<file path="src/rtl/stream_reverse_scheduler.sv">
// Round-robin shared reversal buffer: grants one requester, fills N words,
// then drains them in reverse order with registered outputs.
module stream_reverse_scheduler #(
  parameter int N    = 4,
  parameter int NREQ = 4,
  parameter int W    = 32,
  localparam int IDW = (NREQ > 1) ? $clog2(NREQ) : 1,
  localparam int CW  = $clog2(N)
) (
  input  logic              clk,
  input  logic              rst,
  input  logic [NREQ-1:0]   req_valid,
  input  logic [NREQ*W-1:0] req_data,
  output logic [NREQ-1:0]   req_ready,
  output logic [W-1:0]      out_data,
  output logic [IDW-1:0]    out_id,
  output logic              out_valid,
  input  logic              out_ready,
  output logic              out_last,
  output logic              busy
);

  typedef enum logic [1:0] {IDLE, FILL, DRAIN} state_t;

  localparam logic [CW-1:0] LAST = CW'(N - 1);

  state_t         state;
  logic [CW-1:0]  count;
  logic [IDW-1:0] grant;
  logic [IDW-1:0] ptr;
  logic [W-1:0]   mem [N];
  logic [W-1:0]   wdata;
  logic [IDW-1:0] sel;
  logic [IDW-1:0] cand;
  logic           any;
  logic [IDW-1:0] ptr_next;

  assign wdata    = req_data[grant*W +: W];
  assign busy     = (state != IDLE);
  assign ptr_next = (grant == IDW'(NREQ - 1)) ? '0 : grant + 1'b1;

  always_comb begin
    req_ready = '0;
    if (state == FILL) req_ready[grant] = 1'b1;
  end

  // First asserted requester at or after ptr, wrapping around.
  always_comb begin
    sel  = '0;
    any  = 1'b0;
    cand = '0;
    for (int unsigned k = 0; k < NREQ; k++) begin
      cand = IDW'((32'(ptr) + k) % NREQ);
      if (!any && req_valid[cand]) begin
        any = 1'b1;
        sel = cand;
      end
    end
  end

  // Buffer holds no reset; stale contents are never presented.
  always_ff @(posedge clk) begin
    if (state == FILL && req_valid[grant]) mem[count] <= wdata;
  end

  always_ff @(posedge clk or posedge rst) begin
    if (rst) begin
      state     <= IDLE;
      count     <= '0;
      grant     <= '0;
      ptr       <= '0;
      out_valid <= 1'b0;
      out_last  <= 1'b0;
      out_data  <= '0;
      out_id    <= '0;
    end else begin
      case (state)
        IDLE: begin
          if (any) begin
            grant <= sel;
            count <= '0;
            state <= FILL;
          end
        end
        FILL: begin
          if (req_valid[grant]) begin
            if (count == LAST) begin
              // Slot N-1 is presented straight from the input to save a cycle.
              state     <= DRAIN;
              out_valid <= 1'b1;
              out_data  <= wdata;
              out_id    <= grant;
              out_last  <= 1'b0;
            end else begin
              count <= count + 1'b1;
            end
          end
        end
        DRAIN: begin
          if (out_ready) begin
            if (count == '0) begin
              state     <= IDLE;
              ptr       <= ptr_next;
              out_valid <= 1'b0;
              out_last  <= 1'b0;
              out_data  <= '0;
              out_id    <= '0;
            end else begin
              count    <= count - 1'b1;
              out_data <= mem[count - 1'b1];
              out_last <= (count == CW'(1));
            end
          end
        end
        default: state <= IDLE;
      endcase
    end
  end

endmodule

</file>
<file path="config.mk">
export PLATFORM = ihp-sg13g2
export DESIGN_NAME = stream_reverse_scheduler
export DESIGN_NICKNAME = d
export VERILOG_FILES = /design/src/rtl/stream_reverse_scheduler.sv
export SDC_FILE = /design/constraint.sdc
export NUM_CORES = 1
export LEC_CHECK = 0
export BUFFER_PORTS_ARGS = -buffer_cell sg13g2_buf_2
export CORE_UTILIZATION = 58
export DETAILED_ROUTE_END_ITERATION = 12
export HOLD_SLACK_MARGIN = 0.15
export PLACE_DENSITY_LB_ADDON = 0.3
export SLEW_MARGIN = 40
export SYNTH_ARGS = -nofsm -noshare
export SYNTH_HDL_FRONTEND = slang
export SYNTH_SLANG_ARGS = --single-unit
</file>
<file path="constraint.sdc">
create_clock -name clk -period 2.2 [get_ports clk]
set_clock_uncertainty 0.1 [all_clocks]
set_input_delay 0.44 -clock clk [delete_from_list [all_inputs] [get_ports clk]]
set_output_delay 0.44 -clock clk [all_outputs]
set_load 0.005 [all_outputs]
</file>
==> results.sh, run 1 <==
export IMPL_wl_mm=27.6
export IMPL_gr_usage_metal2_pct=27.0
export IMPL_crit_family="buffers and inverters"
export IMPL_slew_violations=0
export IMPL_io_pins=176
export IMPL_grt_pass1_wl_mm=42.3
export IMPL_final_antenna_net_count=0
export IMPL_synth_most_common_cell="mux2_1"
export IMPL_clk_path_buf_depth=3
export IMPL_portBuffers=175
export IMPL_vias=5420
export IMPL_path_class="register to register"
export IMPL_synth_area_per_cell_um2=23.9
export IMPL_netlist_area_mm2=0.0132
export IMPL_postCtsSetupRepairBufs=0
export IMPL_cp_required_ns=2.35
export IMPL_yosysTopAreaCellShare_pct=51.9
export IMPL_top_usage_layer="Metal2"
export IMPL_die_area_mm2=0.0346
export IMPL_final_nets=1030
export IMPL_ys_warnings_count=1
export IMPL_clockRootBuffer="buf_8"
export IMPL_crit_top_cell="buf_1"
export IMPL_crit_slowest_cell="buf_1"
export IMPL_drive_above_1_share_pct=26.9
export IMPL_post_place_ws_ns=0.282
export IMPL_grt_use_metal3_pct=16.9
export IMPL_gp_congestion=0.575
export IMPL_crit_path_cell_trace="buf_1 > buf_1 > mux4_1 > nand2_1 > o21ai_1 > mux2_1"
export IMPL_fin_cells=905
export IMPL_dp_cells=844
export IMPL_drv_fanout=1
export IMPL_worst_path_buf_inv=2
export IMPL_syn_to_final_growth_pct=29.1
export IMPL_hold_viol_final=0
export IMPL_fp_dieW_um=186
export IMPL_drcViolationCount=0
export IMPL_synth_commonest_cells="mux2_1, dfrbpq_1, o21ai_1, nand2_1, a22oi_1"
export IMPL_rows=39
export IMPL_rsz0062_at_grt="false"
export IMPL_vias_per_cell=5.99
export IMPL_startpoint_type="register"
export IMPL_cts_tree="done"
export IMPL_path_clk_slew_ns=0.03
export IMPL_finalSetupTns_ns=0
export IMPL_hpwl_mm=21.3
export IMPL_finalCriticalPeriod_ns=1.90
export IMPL_drt_initial_drc_count=249
export IMPL_cts_made_buffers=49
export IMPL_metal4_usage_pct=0.0649
export IMPL_synthDistinctLibCells=31
export IMPL_outcome="complete, but fails checks"
export IMPL_fin_area_mm2=0.0171
export IMPL_grt_antenna_before_repair=0
export IMPL_maxCapViolations=0
export IMPL_max_freq_mhz=526
export IMPL_start_util_pct=59.7
export IMPL_critPathMaxFanout=8
export IMPL_ys_top_cells_by_area="dfrbpq_1, mux2_1, mux4_1, a22oi_1, o21ai_1"
export IMPL_fp_dieH_um=186
export IMPL_ys_flop_type="dfrbpq_1"
export IMPL_cts_resized=0
export IMPL_grt_pass1_vias=5967
export IMPL_critPathMaxStageDelay_ns=0.40
export IMPL_seq_area_frac_synth_pct=51.9
export IMPL_worst_slack_ns=0.300
export IMPL_antennaDiodeCount=0
export IMPL_leakagePower_nw=470
export IMPL_critical_path_endpoint_type="register"
export IMPL_violations="max-fanout violations"
export IMPL_placed_area_mm2=0.0155
export IMPL_peakVddDrop_mv=5.72
export IMPL_synth_largest_area_cell="dfrbpq_1"
export IMPL_p_per_area_mw_per_mm2=759
export IMPL_core_area_mm2=0.0221
export IMPL_netlist_instances=554
export IMPL_worst_slew_pin_slew_ns=0.422
export IMPL_finalSetupViolations=0
export IMPL_relSlewSlack_pct=83.2
export IMPL_clock_sinks=140
export IMPL_hp_class="register to register"
export IMPL_yosys_register_bits=140
export IMPL_grt_max_degree=17
export IMPL_worstPathArrival_ns=2.05
export IMPL_finalCritPeriodShare_pct=86.4
export IMPL_grt_overflow_total=0
export IMPL_grt_use_total_pct=10.7
export IMPL_h_tree_depth=5
export IMPL_drtPass1Iterations=6
export IMPL_taps=0
export IMPL_postCtsHoldBufs=0
export IMPL_clkLatencyLatePin_ns=0.37
export IMPL_post_drt_wl_per_cell_um=30.5
-- tightest hold or removal path: cells and delay by family, from the launching register on --
| family | cells | cell delay [ns] |
|---|---|---|
| compound gates | 1 | 0.06 |
| flops | 1 | 0.18 |
| simple gates | 1 | 0.04 |
-- state kept, by name, summed over array words and instances (netlist names) --
signal,count
out_valid,1
count,2
grant,2
mem,96
state,2
out_data,32
ptr,2
out_id,2
out_last,1
-- placed cells by master, fill, tap and decap left out, drive strengths merged, types with 8 or more instances in the layout --
cell type	instances
a21oi	8
a22oi	34
mux2	165
nand2	39
nor2	12
o21ai	40
nand2b	8
mux4	32
dfrbpq	140
buf	288
tiehi	96
inv	19
-- power by group --
group | internal, W | switching [W]
registers | 0.00525 | 0.000483
clock network | 0.00217 | 0.000918
logic | 0.00237 | 0.00177
total | 0.00979 | 0.00317
-- cell type report --
type,count,area (um2)
multi-input combinational,362,5760
clock buffer,49,1500
tie,96,697
fill,833,5090
sequential,140,6860
inverter,7,38.1
timing repair buffer,239,2140
clock inverter,12,65.3
-- per-stage QoR --
| step | power (W) | utilization [%] | hold slack [ns] |
|---|---|---|---|
| after CTS | 0.0130 | 77.0 | 0.202 |
| final | 0.0130 | 77.0 | 0.202 |
| after detailed placement | 0.00983 | 69.9 | 0.194 |
| after global routing | 0.0135 | 77.0 | 0.221 |
| after floorplan | 0.00878 | - | 0.184 |
| after global placement | 0.00965 | 69.9 | 0.195 |
-- logic make-up after synthesis --
| logic type | after synthesis | synth area share, % |
|---|---|---|
| AO/OA/AOI/OAI | 86 | 6.52 |
| XOR/XNOR | 1 | 0.110 |
| buffers and inverters | 51 | 4.50 |
| flip-flops | 140 | 51.9 |
| multiplexers | 197 | 31.9 |
| other | 1 | 0.0549 |
| AND/OR/NAND/NOR | 78 | 5.04 |
-- layer usage --
layer   vias to the layer above  wire length (um)  share of wire [%]
Metal1                     2803                 -                  -
Metal2                     2502             15100                 55
Metal3                      115             12000                 43
Metal4                        0               499                1.8
Metal5                        -                 0                  0
-- worst paths after layout --
check	startpoint	end	slack, ns	depth (start not counted)
max in group asynchronous	rst	out_data[5]$_DFFE_PP0P_	1.22	4
min	out_last$_DFFE_PP0P_	out_last$_DFFE_PP0P_	0.20	2
max reg2reg	grant[1]$_DFFE_PP0P_	out_data[21]$_DFFE_PP0P_	0.30	6
max	grant[1]$_DFFE_PP0P_	out_data[21]$_DFFE_PP0P_	0.30	6
min reg2reg	out_last$_DFFE_PP0P_	out_last$_DFFE_PP0P_	0.20	2
min in group asynchronous	rst	out_id[1]$_DFFE_PP0P_	0.33	2
(Power assumes the default switching activity.)
==> inputs of run 2 (changes only) <==
==> constraint.sdc (replaced) <==
create_clock -name clk -period 2.3 [get_ports clk]
set_clock_uncertainty 0.1 [all_clocks]
set_input_delay 0.46 -clock clk [delete_from_list [all_inputs] [get_ports clk]]
set_output_delay 0.46 -clock clk [all_outputs]
set_load 0.005 [all_outputs]
==> run 2 against run 1 <==
  * Largest power group unchanged
  * Die area unchanged
  * Clock-buffer cell count unchanged
  * Cell area up 0.31%
  * Sequential cell count unchanged
  * Core utilization up 0.24 points
  * The flow still finishes with violations (max-fanout violations)
  * Highest routed layer unchanged
  * Worst setup slack better by 0.14 ns
  * Wire length up 1.7%
==> results.sh, run 2 (same netlist as run 1, synthesis figures left out) <==
export IMPL_path_class="register to register"
export IMPL_finalCritPeriodShare_pct=81.0
export IMPL_grt_use_total_pct=10.8
export IMPL_grt_overflow_total=0
export IMPL_critical_path_endpoint_type="register"
export IMPL_postCtsSetupRepairBufs=0
export IMPL_startpoint_type="register"
export IMPL_largest_register="mem"
export IMPL_largest_register_ffs=96
export IMPL_placed_area_mm2=0.0155
export IMPL_clk_path_buf_depth=3
export IMPL_syn_to_final_growth_pct=29.5
export IMPL_grt_pass1_wl_mm=42.8
export IMPL_drcViolationCount=0
export IMPL_gp_congestion=0.577
export IMPL_worstPathArrival_ns=2.00
export IMPL_finalSetupTns_ns=0
export IMPL_postCtsHoldBufs=0
export IMPL_post_place_ws_ns=0.306
export IMPL_vias_per_cell=6.15
export IMPL_leakagePower_nw=466
export IMPL_worst_slew_pin_slew_ns=0.402
export IMPL_grt_max_degree=17
export IMPL_highest_layer="Metal4"
export IMPL_cts_tree="done"
export IMPL_p_per_area_mw_per_mm2=726
export IMPL_grt_antenna_before_repair=0
export IMPL_outcome="complete, but fails checks"
export IMPL_rsz0062_at_grt="false"
export IMPL_violations="max-fanout violations"
export IMPL_drv_fanout=1
export IMPL_io_pins=176
export IMPL_final_antenna_net_count=0
export IMPL_drt_initial_drc_count=299
export IMPL_drtPass1Iterations=4
export IMPL_clock_sinks=140
export IMPL_h_tree_depth=5
export IMPL_clockRootBuffer="buf_8"
export IMPL_max_freq_mhz=537
export IMPL_fp_dieW_um=186
export IMPL_hpwl_mm=21.8
export IMPL_cts_resized=0
export IMPL_final_common_cell="buf_2"
export IMPL_rows=39
export IMPL_hp_class="register to register"
export IMPL_filler_cell_count=834
export IMPL_peakVddDrop_mv=5.87
export IMPL_finalCriticalPeriod_ns=1.86
export IMPL_post_drt_wl_per_cell_um=31.0
export IMPL_dr_wl_metal4_um=816
export IMPL_drive_above_1_share_pct=26.9
export IMPL_layout_common_cells="buf_2, mux2_1, dfrbpq_1, tiehi, buf_1"
export IMPL_portBuffers=175
export IMPL_cp_required_ns=2.44
export IMPL_path_clk_slew_ns=0.03
export IMPL_dp_cells=847
export IMPL_antennaDiodeCount=0
export IMPL_finalSetupViolations=0
export IMPL_slew_violations=0
export IMPL_ff2ff_setup_slack_ns=0.44
export IMPL_maxCapViolations=0
export IMPL_vias=5584
export IMPL_critPathMaxFanout=8
export IMPL_metal3_length_mm=12.3
export IMPL_cts_made_buffers=49
export IMPL_worst_slack_ns=0.436
export IMPL_metal2_length_mm=15.0
export IMPL_die_area_mm2=0.0346
export IMPL_core_area_mm2=0.0221
export IMPL_fin_cells=908
export IMPL_relSlewSlack_pct=84.0
export IMPL_taps=0
export IMPL_grt_pass1_vias=6029
export IMPL_final_nets=1033
export IMPL_top_regs="mem x96, out_data x32"
export IMPL_fin_area_mm2=0.0171
export IMPL_hold_viol_final=0
export IMPL_wl_mm=28.1
export IMPL_clkLatencyLatePin_ns=0.36
export IMPL_fp_dieH_um=186
export IMPL_start_util_pct=59.7
-- run 2: cell count changes in the layout (fill, tap and decap cells not counted), sizes merged --
cell / previous run / this run
buf: 288 / 291
-- run 2: worst max-delay path: stages (launching register included) --
cell      delay (ns)
dfrbpq_1        0.30
buf_1           0.29
buf_1           0.40
mux4_1          0.40
nand2_1         0.07
o21ai_1         0.06
mux2_1          0.12
-- run 2: area by class of cell --
class | count | area (um2) | share of cell area, %
inverters | 7 | 38.1 | 0.223
multi-input cells | 362 | 5760 | 33.6
clock inverters | 12 | 65.3 | 0.382
flip-flops and latches | 140 | 6860 | 40.1
clock buffers | 49 | 1500 | 8.79
tie cells | 96 | 697 | 4.07
repair buffers | 242 | 2190 | 12.8
-- run 2: stage by stage --
step,hold slack [ns],util (%),total power [W]
2_1_floorplan,0.184,-,0.00840
3_3_place_gp,0.194,70.2,0.00928
3_5_place_dp,0.200,70.2,0.00946
4_1_cts,0.209,77.3,0.0125
5_1_grt,0.224,77.3,0.0130
6_report,0.211,77.3,0.0124
-- run 2: routing by layer --
metal   up-vias  GRT usage [%]
Metal1     2815              -
Metal2     2645           27.0
Metal3      124           17.2
Metal4        0          0.247
Metal5        -              0
-- run 2: final timing paths --
kind,startpoint,end,cells past startpoint
worst max-delay path,grant[1]$_DFFE_PP0P_,out_data[26]$_DFFE_PP0P_,6
worst min-delay path,out_valid$_DFFE_PP0P_,out_valid$_DFFE_PP0P_,2
worst max register to register,grant[1]$_DFFE_PP0P_,out_data[26]$_DFFE_PP0P_,6
worst min register to register,out_valid$_DFFE_PP0P_,out_valid$_DFFE_PP0P_,2
max in group asynchronous,rst,out_data[9]$_DFFE_PP0P_,4
min in group asynchronous,rst,out_data[17]$_DFFE_PP0P_,2
-- run 2: power breakdown --
| part | total (W) | switching [W] | internal [W] |
|---|---|---|---|
| registers | 0.00548 | 0.000458 | 0.00502 |
| logic | 0.00401 | 0.00171 | 0.00230 |
| clock network | 0.00295 | 0.000871 | 0.00207 |
==> inputs of run 3 (changes only) <==
--- a/config.mk
+++ b/config.mk
@@ -5,8 +5,9 @@
 export SDC_FILE = /design/constraint.sdc
 export NUM_CORES = 1
 export LEC_CHECK = 0
+export ABC_AREA = 1
 export BUFFER_PORTS_ARGS = -buffer_cell sg13g2_buf_2
-export CORE_UTILIZATION = 58
+export CORE_UTILIZATION = 50
 export DETAILED_ROUTE_END_ITERATION = 12
 export HOLD_SLACK_MARGIN = 0.15
 export PLACE_DENSITY_LB_ADDON = 0.3
==> constraint.sdc (replaced) <==
create_clock -name clk -period 1.6 [get_ports clk]
set_clock_uncertainty 0.1 [all_clocks]
set_input_delay 0.32 -clock clk [delete_from_list [all_inputs] [get_ports clk]]
set_output_delay 0.32 -clock clk [all_outputs]
set_load 0.005 [all_outputs]
==> run 3 against run 2 <==
  * The run still ends with max-fanout violations unresolved
  * Largest cell class unchanged
  * Worst setup slack worse by 0.33 ns
  * Synthesized area up 6.7%
  * Sequential power up 35%
  * Final cell count up 52%
  * Critical path type is now register to output port
  * Clock power up 44%
  * Critical path depth down 1
  * Power up 34%
  * First-iteration DRC count up 42%
  * Non-clock buffer count up 43
==> results.sh, run 3 <==
export IMPL_netlist_instances=1000
export IMPL_synth_largest_area_cell="dfrbpq_1"
export IMPL_holdWs_ns=0.187
export IMPL_rr_worst_depth=11
export IMPL_rows=44
export IMPL_leakagePower_nw=736
export IMPL_syn_to_final_growth_pct=27.6
export IMPL_finalCritPeriodShare_pct=93.4
export IMPL_path_clk_slew_ns=0.02
export IMPL_p_int_w=0.0117
export IMPL_h_tree_depth=5
export IMPL_reg2reg_from="grant[0]$_DFFE_PP0P_"
export IMPL_ys_warnings_count=1
export IMPL_grt_overflow_total=0
export IMPL_crit_path_cell_trace="nor2_2 > buf_4 > inv_1 > nor2_1 > buf_2"
export IMPL_core_area_mm2=0.0279
export IMPL_switching_share_pct=29.3
export IMPL_final_common_cell="nand2_1"
export IMPL_fp_dieW_um=203
export IMPL_violations="max-fanout violations"
export IMPL_largest_register="mem"
export IMPL_worst_slack_ns=0.106
export IMPL_power_net_switching_w=0.00486
export IMPL_synth_comb_area_leader="simple AND/OR/NAND/NOR gates"
export IMPL_grt_max_degree=17
export IMPL_synth_compound_area_share_pct=10.4
export IMPL_peakVddDrop_mv=40.0
export IMPL_die_area_mm2=0.0412
export IMPL_fp_dieH_um=203
export IMPL_pwr_share_clk_pct=25.6
export IMPL_synth_xor_area_share_pct=0.206
export IMPL_worst_path_buf_inv=3
export IMPL_post_drt_wl_per_cell_um=22.3
export IMPL_cp_required_ns=1.18
export IMPL_critical_path_endpoint_type="output port"
export IMPL_path_class="register to output port"
export IMPL_synth_most_common_cell="nand2_1"
export IMPL_cts_tree="done"
export IMPL_synth_simple_area_share_pct=31.6
export IMPL_ys_top_cells_by_area="dfrbpq_1, nand2_1, o21ai_1, buf_8, a22oi_1"
export IMPL_hpwl_mm=24.0
export IMPL_max_freq_mhz=669
export IMPL_seqPwrFrac_pct=44.5
export IMPL_crit_family="buffers and inverters"
export IMPL_seq_area_frac_synth_pct=48.6
export IMPL_hold_viol_final=0
export IMPL_largest_register_ffs=96
export IMPL_finalSetupTns_ns=0
export IMPL_synth_area_mux_share_pct=0
export IMPL_drv_fanout=1
export IMPL_startpoint="grant[0]$_DFFE_PP0P_"
export IMPL_rsz0062_at_grt="false"
export IMPL_netlist_area_mm2=0.0141
export IMPL_finalPower_w=0.0166
export IMPL_cts_made_buffers=49
export IMPL_maxCapViolations=0
export IMPL_final_antenna_net_count=0
export IMPL_finalSetupViolations=0
export IMPL_layout_common_cells="nand2_1, buf_2, dfrbpq_1, o21ai_1, tiehi"
export IMPL_wl_mm=30.8
export IMPL_final_nets=1504
export IMPL_reg2reg_to="out_data[25]$_DFFE_PP0P_"
export IMPL_grt_pass1_vias=7432
export IMPL_clock_sinks=140
export IMPL_grt_use_total_pct=9.97
export IMPL_clockRootBuffer="buf_8"
export IMPL_slew_violations=0
export IMPL_grt_antenna_before_repair=0
export IMPL_drcViolationCount=0
export IMPL_portBuffers=175
export IMPL_clk_path_buf_depth=3
export IMPL_ys_flop_type="dfrbpq_1"
export IMPL_taps=0
export IMPL_yosysTopAreaCellShare_pct=48.6
export IMPL_drive_above_1_share_pct=20.8
export IMPL_vias=7353
export IMPL_top_regs="mem x96, out_data x32"
export IMPL_drt_initial_drc_count=426
export IMPL_crit_cells=5
export IMPL_final_util_pct=64.5
export IMPL_finalCriticalPeriod_ns=1.49
export IMPL_start_util_pct=50.6
export IMPL_io_pins=176
export IMPL_critPathMaxStageDelay_ns=0.24
export IMPL_ff2ff_setup_slack_ns=0.14
export IMPL_yosys_register_bits=140
export IMPL_comb_power_share_pct=29.9
export IMPL_startpoint_type="register"
export IMPL_synth_area_per_cell_um2=14.1
export IMPL_worstPathArrival_ns=1.07
export IMPL_drtPass1Iterations=4
export IMPL_synth_commonest_cells="nand2_1, dfrbpq_1, o21ai_1, inv_1, a22oi_1"
export IMPL_clkLatencyLatePin_ns=0.37
export IMPL_post_place_ws_ns=0.0945
export IMPL_gp_congestion=0.534
export IMPL_vias_per_cell=5.33
export IMPL_synthDistinctLibCells=25
export IMPL_crit_slowest_cell="dfrbpq_1"
export IMPL_grt_pass1_wl_mm=48.0
export IMPL_critPathMaxFanout=8
export IMPL_outcome="complete, but fails checks"
export IMPL_relSlewSlack_pct=85.6
export IMPL_worst_slew_pin_slew_ns=0.362
export IMPL_hp_class="register to register"
export IMPL_crit_end="req_ready[0]"
export IMPL_p_per_area_mw_per_mm2=923
export IMPL_antennaDiodeCount=0
-- run 3: cell types whose count changed after synthesis, sizes merged, moves of 10 or more --
| cell | before | now |
|---|---|---|
| nor2 | 12 | 32 |
| nand3 | 0 | 40 |
| o21ai | 40 | 101 |
| inv | 7 | 54 |
| buf | 44 | 62 |
| a22oi | 34 | 47 |
| nand4 | 1 | 11 |
| mux4 | 32 | 0 |
| mux2 | 165 | 0 |
| nand2 | 39 | 494 |
-- run 3: layer usage --
layer	vias up	wire length (um)	GRT usage (%)
Metal3	125	13200	15.5
Metal4	2	585	0
Metal1	3967	-	-
Metal5	-	6	0
Metal2	3259	17000	25.5
-- run 3: tightest hold or removal path, cell delays in order (launching register included) --
cell      delay (ns)
dfrbpq_1        0.17
nand2_1         0.04
o21ai_1         0.04
-- run 3: worst min-delay path by stage --
| stage | start | end | slack (ns) | cells after the start |
|---|---|---|---|---|
| after detailed placement | mem[0][4]$_DFFE_PP_ | mem[0][4]$_DFFE_PP_ | 0.18 | 2 |
| after CTS | mem[0][8]$_DFFE_PP_ | mem[0][8]$_DFFE_PP_ | 0.19 | 2 |
| after floorplan | mem[0][5]$_DFFE_PP_ | mem[0][5]$_DFFE_PP_ | 0.17 | 2 |
| final | mem[0][4]$_DFFE_PP_ | mem[0][4]$_DFFE_PP_ | 0.19 | 2 |
| after global routing | mem[2][25]$_DFFE_PP_ | mem[2][25]$_DFFE_PP_ | 0.20 | 2 |
| after global placement | mem[1][11]$_DFFE_PP_ | mem[1][11]$_DFFE_PP_ | 0.18 | 2 |
-- run 3: through the flow --
| step | cell area (um2) | instances |
|---|---|---|
| floorplan | 14800 | 1095 |
| global placement | 16300 | 1311 |
| CTS | 18000 | 1377 |
| finish | 18000 | 1379 |
| global route | 18000 | 1379 |
| detailed placement | 16300 | 1311 |
-- run 3: area by class of cell --
| cell class | count | area, um2 |
|---|---|---|
| fill | 1439 | 9880 |
| timing repair buffer | 285 | 2590 |
| tie | 96 | 697 |
| multi-input combinational | 743 | 5970 |
| inverter | 54 | 305 |
| clock buffer | 49 | 1500 |
| clock inverter | 12 | 65.3 |
| sequential | 140 | 6860 |
-- run 3: cells by family after synthesis --
logic type             count (synthesis)
XOR/XNOR                               2
AND/OR/NAND/NOR                      588
flip-flops                           140
other                                  1
AO/OA/AOI/OAI                        153
buffers and inverters                116
-- run 3: power groups by stage --
stage / sequential, W / combinational, W / clock, W
final: 0.00739 / 0.00496 / 0.00426
after global routing: 0.00750 / 0.00563 / 0.00445
after CTS: 0.00739 / 0.00496 / 0.00428
after detailed placement: 0.00741 / 0.00488 / 0
after global placement: 0.00740 / 0.00477 / 0
after floorplan: 0.00728 / 0.00359 / 0
-- run 3: what timing repair did --
action,4_1_cts,5_1_grt
pin swaps,2,2
cloned,0,0
endpoints found under the setup margin,2,21
hold buffers,1,0
endpoints found under the hold margin,4,0
setup buffers,4,2
gates resized for setup,0,3
